--- src/rtl/tl_sensor_cond.sv ---
// Street car-detector conditioning: per-lane 2-flop sync, debounce, presence hold
// extension and a stuck-sensor monitor that forces "no traffic" and flags a fault.
module tl_sensor_cond #(
    parameter int DB_CYCLES    = 4,
    parameter int HOLD_CYCLES  = 3,
    parameter int STUCK_CYCLES = 64,
    parameter int CNT_W        = 8
) (
    input  logic clk,
    input  logic reset,
    input  logic raw_a,
    input  logic raw_b,
    output logic Ta,
    output logic Tb,
    output logic fault_a,
    output logic fault_b
);

    typedef enum logic [1:0] {
        IDLE  = 2'd0,
        BUSY  = 2'd1,
        HOLD  = 2'd2,
        FAULT = 2'd3
    } lane_state_t;

    localparam logic [CNT_W-1:0] DB_LAST    = CNT_W'(DB_CYCLES - 1);
    localparam logic [CNT_W-1:0] HOLD_LAST  = CNT_W'(HOLD_CYCLES - 1);
    localparam logic [CNT_W-1:0] STUCK_LAST = CNT_W'(STUCK_CYCLES - 1);
    localparam logic [CNT_W-1:0] CNT_ONE    = CNT_W'(1);

    // Lane 0 is street A, lane 1 is street B; the lanes share nothing but the clock.
    logic [1:0] raw;
    logic [1:0] present;
    logic [1:0] stuck;

    assign raw     = {raw_b, raw_a};
    assign Ta      = present[0];
    assign Tb      = present[1];
    assign fault_a = stuck[0];
    assign fault_b = stuck[1];

    for (genvar i = 0; i < 2; i++) begin : g_lane
        logic             s1;
        logic             s2;
        logic             db;
        logic [CNT_W-1:0] db_cnt;

        lane_state_t      state;
        lane_state_t      state_nxt;
        logic [CNT_W-1:0] hold_cnt;
        logic [CNT_W-1:0] hold_nxt;
        logic [CNT_W-1:0] stuck_cnt;
        logic [CNT_W-1:0] stuck_nxt;
        logic             t_q;
        logic             t_nxt;
        logic             f_q;
        logic             f_nxt;

        // s1 may go metastable; only s2 is allowed to feed any decision.
        always_ff @(posedge clk or negedge reset) begin
            if (!reset) begin
                s1     <= 1'b0;
                s2     <= 1'b0;
                db     <= 1'b0;
                db_cnt <= '0;
            end else begin
                // NOTE: non-blocking so s2 takes the old s1; blocking here would collapse the synchronizer.
                s1 <= raw[i];
                s2 <= s1;
                if (s2 == db) begin
                    db_cnt <= '0;
                end else if (db_cnt == DB_LAST) begin
                    db     <= s2;
                    db_cnt <= '0;
                end else begin
                    db_cnt <= db_cnt + CNT_ONE;
                end
            end
        end

        always_ff @(posedge clk or negedge reset) begin
            if (!reset) begin
                state     <= IDLE;
                hold_cnt  <= '0;
                stuck_cnt <= '0;
                t_q       <= 1'b0;
                f_q       <= 1'b0;
            end else begin
                state     <= state_nxt;
                hold_cnt  <= hold_nxt;
                stuck_cnt <= stuck_nxt;
                t_q       <= t_nxt;
                f_q       <= f_nxt;
            end
        end

        always_comb begin
            // NOTE: every output defaults first so no path through the case infers a latch.
            state_nxt = state;
            hold_nxt  = hold_cnt;
            stuck_nxt = stuck_cnt;
            case (state)
                IDLE: begin
                    if (db) begin
                        state_nxt = BUSY;
                        stuck_nxt = '0;
                    end
                end
                BUSY: begin
                    if (!db) begin
                        state_nxt = HOLD;
                        hold_nxt  = HOLD_LAST;
                    end else if (stuck_cnt == STUCK_LAST) begin
                        state_nxt = FAULT;
                    end else begin
                        stuck_nxt = stuck_cnt + CNT_ONE;
                    end
                end
                HOLD: begin
                    // Re-arrival is tested before expiry so a returning car keeps Tx high.
                    if (db) begin
                        state_nxt = BUSY;
                        stuck_nxt = '0;
                    end else if (hold_cnt == '0) begin
                        state_nxt = IDLE;
                    end else begin
                        hold_nxt = hold_cnt - CNT_ONE;
                    end
                end
                FAULT: begin
                    if (!db) begin
                        state_nxt = IDLE;
                    end
                end
                default: begin
                    state_nxt = IDLE;
                end
            endcase
            // Outputs decode the next state so they land in flops alongside it.
            t_nxt = (state_nxt == BUSY) || (state_nxt == HOLD);
            f_nxt = (state_nxt == FAULT);
        end

        assign present[i] = t_q;
        assign stuck[i]   = f_q;
    end

endmodule

--- config.mk ---
export PLATFORM = ihp-sg13g2
export DESIGN_NAME = tl_sensor_cond
export DESIGN_NICKNAME = d
export VERILOG_FILES = /design/src/rtl/tl_sensor_cond.sv
export SDC_FILE = /design/constraint.sdc
export NUM_CORES = 1
export LEC_CHECK = 0
export BUFFER_PORTS_ARGS = -buffer_cell sg13g2_buf_2
export CAP_MARGIN = 20
export CORE_UTILIZATION = 35
export CTS_CLUSTER_SIZE = 5
export DETAILED_ROUTE_END_ITERATION = 10
export PLACE_DENSITY = 0.49
export SETUP_SLACK_MARGIN = 0.05
export SLEW_MARGIN = 30
export SYNTH_ARGS = -nofsm -noshare
export SYNTH_HDL_FRONTEND = slang
export SYNTH_SLANG_ARGS = --single-unit
--- constraint.sdc ---
create_clock -name clk -period 3 [get_ports clk]
set_clock_uncertainty 0.2 [all_clocks]
set_input_delay 0.15 -clock clk [delete_from_list [all_inputs] [get_ports clk]]
set_output_delay 0.15 -clock clk [all_outputs]
set_load 0.01 [all_outputs]
==> results_dict.tcl, run 1 <==
set metrics [dict create \
    p_per_area_nw_per_um2 399 \
    detail_route.iter0.violations 185 \
    seqPwrFrac 0.560 \
    grt_max_degree 17 \
    std_cell_rows 33 \
    drt_first_pass_iters 4 \
    vias_per_cell 6.55 \
    p_switching_w 0.000624 \
    p_sw_frac 0.248 \
    ios 8 \
    area_delta_synth_final_pct 10.7 \
    yosys.area.top_type_share 0.534 \
    clock_latency_ps 330 \
    antenna_found_initial 0 \
    grt_pass1_vias 2525 \
    routedWlPerCell_um 22.0 \
    critPathArrivalTime_ps 1360 \
    drive_gt1_frac 0.0751 \
    power_w 0.00251 \
    cp-end-kind "register" \
    post-route-period-util 0.458 \
    htree_num_levels 4 \
    startpoint_type "register" \
    fanout_violations 1 \
    slew_headroom 0.872 \
    numPortBuffers 7 \
    cts_tree "built" \
    start_util 0.358 \
    post-route-drc-count 0 \
    cts_setup_buffers 0 \
    synth-warning-count 1 \
    p_leak_nw 629 \
    cp_max_fo 8 \
    status "finished with violations" \
    pwr-share-clk 0.253 \
    synth_top_cell_by_area "dfrbpq_1" \
    worst_slew_pin_slew_ps 321 \
    synth.avg_cell_area_um2 16.5 \
    root_buffer "buf_4" \
    wl_um 8510 \
    fin_crit_ps 1370 \
    synth_seq_cells 62 \
    syn_inst 345 \
    layout.nets 390 \
    design.die.area_um2 26400 \
    internal-power_w 0.00189 \
    dieHeight_um 162 \
    cts-buffers-inserted 17 \
    synth.cell_area_um2 5690 \
    max_freq_mhz 729 \
    cap_viol_max_count 0 \
    hold_violations 0 \
    syn-num-nets 349 \
    yosysUniqueCellTypes 29 \
    holdCritPathClass "register to register" \
    cts_buffer_depth 2 \
    synth.yosys.seq_area_share 0.534 \
    clock_sinks 62 \
    grt_pass1_wl_um 14600 \
    setup_tns_ps 0 \
    drtAntennaViolNets 0 \
    path_clk_slew_ps 30 \
    violations "max-fanout violations" \
    gp_congestion 0.465 \
    grt_overflow_total 0 \
    vias 2528 \
    die_w_um 162 \
    hpwl_um 5980 \
    synth_top_cells_by_area "dfrbpq_1 53%, o21ai_1 5.3%, nand2_1 4.9%, nor2_1 4.5%, nand3_1 4.1%" \
    maxSlewViolCount 0 \
    grt_util_all_layers 0.0488 \
    taps 0 \
    crit_type "register to register" \
    core-area_um2 15900 \
    peakVddDrop_v 0.00403 \
    critPathRequiredTime_ps 2990 \
    p_comb_frac 0.188 \
    rsz0062_at_grt "false" \
    insertedDiodeCount 0 \
    setup_violations 0 \
]
==> worst max-delay path, stage by stage (launching register included) <==
cell and delay, ps:
dfrbpq_1 250, buf_1 200, inv_1 100, buf_1 160
nor2_1 140, a21oi_1 100, nor3_1 100
==> state kept, by name (all words and copies together) (netlist names) <==
name,flops
Ta,1
g_lane.db_cnt,16
g_lane.state,4
g_lane.db,2
g_lane.stuck_cnt,16
Tb,1
g_lane.s2,2
g_lane.s1,2
g_lane.hold_cnt,16
fault_b,1
fault_a,1
==> routing by layer <==
| layer | up-vias | wire [um] | global-route usage |
|---|---|---|---|
| Metal1 | 1335 | - | - |
| Metal2 | 1149 | 4270 | 0.121 |
| Metal3 | 44 | 3990 | 0.0785 |
| Metal4 | 0 | 254 | 0.000520 |
| Metal5 | - | 0 | 0 |
==> repair_timing <==
item	CTS	global route
hold buffers	4	1
hold endpoints to repair	7	1
resized for setup	0	0
==> kinds of logic (layout without fill, tap and decap cells) <==
logic type	after synthesis	count (layout)	synth area share
simple gates	163	163	0.259
compound gates	70	70	0.121
flops	62	62	0.534
buf+inv	31	72	0.0348
xor+xnor	14	14	0.0357
mux	5	5	0.0160
==> power groups by stage <==
stage	clock [W]	sequential [W]	combinational (W)
6_report	0.000634	0.00141	0.000472
5_1_grt	0.000699	0.00143	0.000539
4_1_cts	0.000657	0.00141	0.000474
3_5_place_dp	0	0.00142	0.000467
3_3_place_gp	0	0.00142	0.000475
2_1_floorplan	0	0.00138	0.000363
==> per-stage QoR <==
step                      cell area, um^2  instances  hold slack (ps)  setup WS (ps)   util
after floorplan                      5690        345            -17.8           1870      -
after global placement               5810        362            -14.0           1680  0.366
after detailed placement             5810        362            -14.4           1640  0.366
after CTS                            6280        385             1.98           1630  0.396
after global routing                 6300        386             69.8           1490  0.397
final                                6300        386             82.7           1630  0.397
==> cell usage after synthesis <==
cell,count
nor2b_1,9
dfrbpq_1,62
and2_1,6
nor3_2,1
or4_1,4
nor4_2,3
nand2b_1,5
xor2_1,8
and3_1,1
and4_1,2
mux2_1,5
nand4_1,10
buf_4,1
nor2_1,35
a22oi_1,10
o21ai_1,33
nand2_1,38
or2_1,4
buf_2,2
or4_2,1
a21oi_1,18
inv_1,21
buf_1,7
nand3_1,26
xnor2_1,6
nand3b_1,2
nor4_1,6
nor3_1,10
a21o_1,9
==> cell type report <==
type                            count  area, um^2
Fill cell                         979        9570
Sequential cell                    62        3040
Multi-Input combinational cell    252        2450
Clock buffer                       17         392
Timing Repair Buffer               32         290
Inverter                           21         114
Clock inverter                      2        10.9
==> placed cells by master, fill, tap and decap left out, drive strengths merged <==
master and instances:
mux2 5, nand3 26, dlygate4sd3 5, inv 23
a21oi 18, a21o 9, nand3b 2, dfrbpq 62
nor4 9, xor2 8, or2 4, nand2 38
a22oi 10, and2 6, xnor2 6, and3 1
or4 5, nor2b 9, buf 44, nor3 11
nand4 10, nand2b 5, o21ai 33, nor2 35
and4 2
==> final timing paths <==
kind,depth (start not counted),endpoint,slack (ps),from
min in group asynchronous,2,g_lane[1].stuck_cnt[6],230,reset
max,6,g_lane[1].stuck_cnt[3],1630,g_lane[1].db
min,0,g_lane[1].state[0],80,g_lane[1].db
min reg2reg,0,g_lane[1].state[0],80,g_lane[1].db
max reg2reg,6,g_lane[1].stuck_cnt[3],1630,g_lane[1].db
max in group asynchronous,5,g_lane[0].s1,1700,reset
No activity file was read; power rests on OpenSTA's default activity.
==> run 2: changes to the inputs <==
- ABC_AREA: not set -> 1
- PLACE_DENSITY: 0.49 -> 0.51
- clock period: 3 -> 1.15 ns (I/O delays scaled with it)
==> results_dict.tcl, run 2 <==
set metrics [dict create \
    design.die.area_um2 25300 \
    syn_inst 356 \
    synth-warning-count 1 \
    post-route-period-util 1.09 \
    largestRegisters "g_lane.db_cnt (16), g_lane.hold_cnt (16), g_lane.stuck_cnt (16)" \
    area_delta_synth_final_pct 38.0 \
    critPathRequiredTime_ps 1160 \
    cp_max_fo 5 \
    fin_util 0.498 \
    holdCritPathClass "register to register" \
    rsz0062_at_grt "true" \
    p_comb_frac 0.324 \
    grt_max_degree 17 \
    dp_cells 456 \
    critPathArrivalTime_ps 1270 \
    grt_pass1_wl_um 14700 \
    final_common_cell "buf_1" \
    post_dp_cell_area_um2 6260 \
    start_util 0.361 \
    cts_tree "built" \
    endpoint "g_lane[0].hold_cnt[7]" \
    grt_pass1_vias 2652 \
    seqPwrFrac 0.461 \
    fin_crit_ps 1250 \
    p_sw_frac 0.270 \
    violations "max-fanout violations, negative setup slack" \
    vias 2607 \
    stdcell_count 510 \
    slew_headroom 0.904 \
    yosys.area.top_type_share 0.564 \
    core-area_um2 14900 \
    layout_common_cells "104 x buf_1, 54 x dfrbpq_1, 51 x nand2_2, 45 x inv_1, 38 x nand3_1" \
    hpwl_um 5890 \
    synth_seq_cells 62 \
    insertedDiodeCount 0 \
    rr_startpoint "g_lane[0].hold_cnt[0]" \
    path_clk_slew_ps 30 \
    routedWlPerCell_um 17.3 \
    synth.cell_area_um2 5380 \
    drive_gt1_frac 0.298 \
    power_w 0.00834 \
    reg2reg_depth 10 \
    p_leak_nw 509 \
    cts_buffer_depth 2 \
    worst_slew_pin_slew_ps 242 \
    synth_top_cell_by_area "dfrbpq_1" \
    crit_type "register to register" \
    synth_common_cells "77 x nand2_1, 62 x dfrbpq_1, 51 x inv_1, 38 x nand3_1, 37 x nor2_1" \
    grt_util_all_layers 0.0494 \
    htree_num_levels 4 \
    setup_tns_ps -2470 \
    drtAntennaViolNets 0 \
    synth.avg_cell_area_um2 15.1 \
    synth.yosys.seq_area_share 0.564 \
    setup_violations 37 \
    cts-buffers-inserted 17 \
    die_w_um 159 \
    wl_um 8810 \
    drt_first_pass_iters 4 \
    grt_overflow_total 0 \
    r2r_end "g_lane[0].hold_cnt[7]" \
    critPathLaunch "g_lane[0].hold_cnt[0]" \
    status "finished with violations" \
    layout.nets 503 \
    post-route-drc-count 0 \
    p_per_area_nw_per_um2 1120 \
    antenna_found_initial 0 \
    max_freq_mhz 799 \
    hold_violations 0 \
    worst_slack_ps -102 \
    p_switching_w 0.00225 \
    fanout_violations 1 \
    startpoint_type "register" \
    synth_top_cells_by_area "dfrbpq_1 56%, nand2_1 10%, nand3_1 6.4%, inv_1 5.2%, nor2_1 5.0%" \
    taps 0 \
    cap_viol_max_count 0 \
    detail_route.iter0.violations 74 \
    reg2reg_slack_ps -100 \
    syn-num-nets 360 \
    numPortBuffers 7 \
    internal-power_w 0.00609 \
    gp_congestion 0.457 \
    vias_per_cell 5.11 \
    clock_latency_ps 330 \
    pwr-share-clk 0.215 \
    cp-end-kind "register" \
    root_buffer "buf_4" \
    maxSlewViolCount 0 \
    fin_area_um2 7430 \
    std_cell_rows 32 \
    dieHeight_um 159 \
    peakVddDrop_v 0.0158 \
    yosysMostFrequentCell "nand2_1" \
    clock_sinks 62 \
    ios 8 \
    synthFlopType "dfrbpq_1" \
    yosysUniqueCellTypes 21 \
]
[run 2: changes by cell type after synthesis, sizes merged, moves of 7 or more]
cell   before  now
a21o        9    0
nor3       11   19
a22oi      10    0
xor2        8    1
nand3      26   38
nand2      38   81
nand4      10    1
o21ai      33   15
inv        21   52
[run 2: logic make-up (layout without fill, tap and decap cells)]
group,count (synthesis),after routing,synth area share
flops,62,62,0.564
buf+inv,56,210,0.0590
simple gates,195,195,0.299
xor+xnor,5,5,0.0135
compound gates,38,38,0.0640
[run 2: cell type report]
class / count / area [um^2]
Inverter: 52 / 314
Clock inverter: 2 / 10.9
Clock buffer: 28 / 472
Timing Repair Buffer: 128 / 1220
Multi-Input combinational cell: 238 / 2360
Sequential cell: 62 / 3050
Fill cell: 896 / 7500
[run 2: timing repair]
action,in CTS,in global routing
hold buffers,6,0
gates resized for setup,46,50
endpoints found under the hold margin,16,0
setup buffers,8,12
cloned,0,0
endpoints found under the setup margin,42,49
pin swaps,14,17
[run 2: per-stage QoR]
step	hold WS, ps	setup slack, ps
after floorplan	-110	-127
after global placement	-48.5	-102
after detailed placement	-48.5	-163
after CTS	10.0	-112
after global routing	18.5	-227
final	3.71	-102
[run 2: metal layers]
layer,up-vias,global-route usage,wire length (um),share of wire
Metal1,1494,-,-,-
Metal2,1089,0.120,4870,0.55
Metal3,24,0.0818,3800,0.43
Metal4,0,0,145,0.016
Metal5,-,0,0,0
[run 2: power by group through the flow]
stage	registers, W	clock network, W	logic, W
floorplan	0.00387	0	0.00113
global placement	0.00384	0	0.00209
detailed placement	0.00385	0	0.00211
CTS	0.00384	0.00185	0.00242
global route	0.00389	0.00195	0.00302
finish	0.00385	0.00179	0.00270
[run 2: worst min-delay path by stage]
stage	from	endpoint	slack, ps	cells past startpoint
after floorplan	raw_a	g_lane[0].s1	-110	0
after global routing	g_lane[1].s1	g_lane[1].s2	20	0
after detailed placement	raw_a	g_lane[0].s1	-50	1
after global placement	raw_a	g_lane[0].s1	-50	1
after CTS	g_lane[1].s1	g_lane[1].s2	10	0
final	g_lane[1].s1	g_lane[1].s2	4	0
[run 2: critical path, stage by stage, from the launching register on]
cell	delay [ps]
dfrbpq_2	180
nor2_2	60
nand3_1	110
nor3_2	100
nand3_1	100
nand2_1	60
nand2_2	60
nand2_2	70
buf_8	100
nand2_2	40
nand2_2	30
==> run 3: changes to the inputs <==
- clock period: 1.15 -> 1.05 ns (I/O delays scaled with it)
==> results_dict.tcl, run 3 (synthesized netlist as in run 2, its figures left out) <==
set metrics [dict create \
    numPortBuffers 7 \
    max_freq_mhz 789 \
    drive_gt1_frac 0.308 \
    rsz0062_at_grt "true" \
    cts_tree "built" \
    startpoint_type "register" \
    largestRegisters "g_lane.db_cnt (16), g_lane.hold_cnt (16), g_lane.stuck_cnt (16)" \
    cp_max_fo 3 \
    slew_headroom 0.898 \
    drtAntennaViolNets 0 \
    taps 0 \
    grt_max_degree 17 \
    cp_common_cell "buf_1" \
    critPathRequiredTime_ps 1070 \
    worst_slew_pin_slew_ps 255 \
    detail_route.iter0.violations 123 \
    post-route-period-util 1.21 \
    root_buffer "buf_4" \
    std_cell_rows 32 \
    dr_wl_metal3_um 3730 \
    critPathMaxStageDelay_ps 190 \
    antenna_found_initial 0 \
    final_common_cell "buf_1" \
    dieHeight_um 159 \
    vias 2692 \
    crit_type "register to register" \
    status "finished with violations" \
    grt_util_all_layers 0.0511 \
    route.layer.metal2.wl_um 5010 \
    core-area_um2 14900 \
    wl_um 8840 \
    fin_crit_ps 1270 \
    cpLargestDelayFamily "simple AND/OR/NAND/NOR gates" \
    post-route-drc-count 0 \
    dr_wl_metal4_um 101 \
    area_delta_synth_final_pct 41.3 \
    hpwl_um 6030 \
    p_leak_nw 500 \
    layout.nets 528 \
    start_util 0.361 \
    setup_violations 44 \
    vias_per_cell 5.06 \
    grt_overflow_total 0 \
    clock_latency_ps 330 \
    ios 8 \
    design.die.area_um2 25300 \
    critPathArrivalTime_ps 1290 \
    fanout_violations 1 \
    gp_congestion 0.443 \
    layout_common_cells "115 x buf_1, 47 x dfrbpq_1, 43 x nand2_2, 40 x inv_1" \
    htree_num_levels 4 \
    die_w_um 159 \
    path_clk_slew_ps 30 \
    insertedDiodeCount 0 \
    grt_pass1_wl_um 15300 \
    cts_buffer_depth 2 \
    violations "max-fanout violations, negative setup slack" \
    post_dp_cell_area_um2 6480 \
    fin_area_um2 7610 \
    cp-end-kind "register" \
    drt_first_pass_iters 4 \
    slowest_stage "dfrbpq_2" \
    routedWlPerCell_um 16.6 \
    pre_cts_ws_ps -226 \
    p_per_area_nw_per_um2 1200 \
    crit_chain "nor2_2 -> nand3_1 -> buf_1 -> buf_1 -> buf_1 -> buf_2 -> nor2_1 -> inv_1 -> a21oi_1 -> nand3_1 -> nand2_1" \
    grt_pass1_vias 2819 \
    maxSlewViolCount 0 \
    cap_viol_max_count 0 \
    reg2reg_slack_ps -220 \
    clock_sinks 62 \
    hold_violations 0 \
    cts-buffers-inserted 17 \
    peakVddDrop_v 0.0224 \
    path_buf_inv 5 \
    worst_slack_ps -218 \
    holdCritPathClass "register to register" \
]
==> run 3: worst paths after layout <==
check,cells after the start,start,to
worst max-delay path,11,g_lane[1].hold_cnt[0],g_lane[1].hold_cnt[4]
worst min-delay path,0,g_lane[1].db,g_lane[1].state[0]
min in group asynchronous,2,reset,g_lane[1].db_cnt[7]
worst min register to register,0,g_lane[1].db,g_lane[1].state[0]
worst max register to register,11,g_lane[1].hold_cnt[0],g_lane[1].hold_cnt[4]
max in group asynchronous,4,reset,fault_a
==> run 3: cell type report <==
type	count	area, um^2
clock inverter	2	10.9
fill	887	7310
inverter	52	319
multi-input combinational	238	2330
timing repair buffer	153	1440
clock buffer	25	450
sequential	62	3060
==> run 3: stage by stage <==
stage / total power [W] / hold slack, ps / std cells / util / TNS, ps
finish: 0.00912 / 30.3 / 532 / 0.510 / -6950
global route: 0.00970 / 40.0 / 532 / 0.510 / -11540
CTS: 0.00901 / 43.8 / 528 / 0.499 / -7160
detailed placement: 0.00669 / -55.5 / 468 / 0.434 / -6950
global placement: 0.00666 / -55.9 / 468 / 0.434 / -5980
floorplan: 0.00551 / -115 / 356 / - / -6560
==> run 3: worst reg2reg max path: cells and delay by family (launching register included) <==
| family | cells | stage delay, ps |
|---|---|---|
| flops | 1 | 190 |
| compound gates | 1 | 70 |
| simple gates | 5 | 360 |
| buf+inv | 5 | 340 |
==> run 3: where the power goes <==
part	internal, W	switching (W)	total (W)
registers	0.00402	0.000193	0.00421
clock network	0.00124	0.000708	0.00195
logic	0.00141	0.00156	0.00296
==> run 3: timing repair <==
| item | CTS | global route |
|---|---|---|
| setup buffers | 27 | 8 |
| pin swaps | 17 | 18 |
| hold buffers | 7 | 0 |
| setup endpoints to repair | 46 | 52 |
| resized for setup | 44 | 40 |
| hold endpoints to repair | 18 | 0 |
==> run 3: per-layer routing <==
layer / track usage / vias up / share of wire
Metal1: - / 1539 / -
Metal2: 0.131 / 1133 / 0.57
Metal3: 0.0797 / 20 / 0.42
Metal4: 0 / 0 / 0.011
Metal5: 0 / - / 0
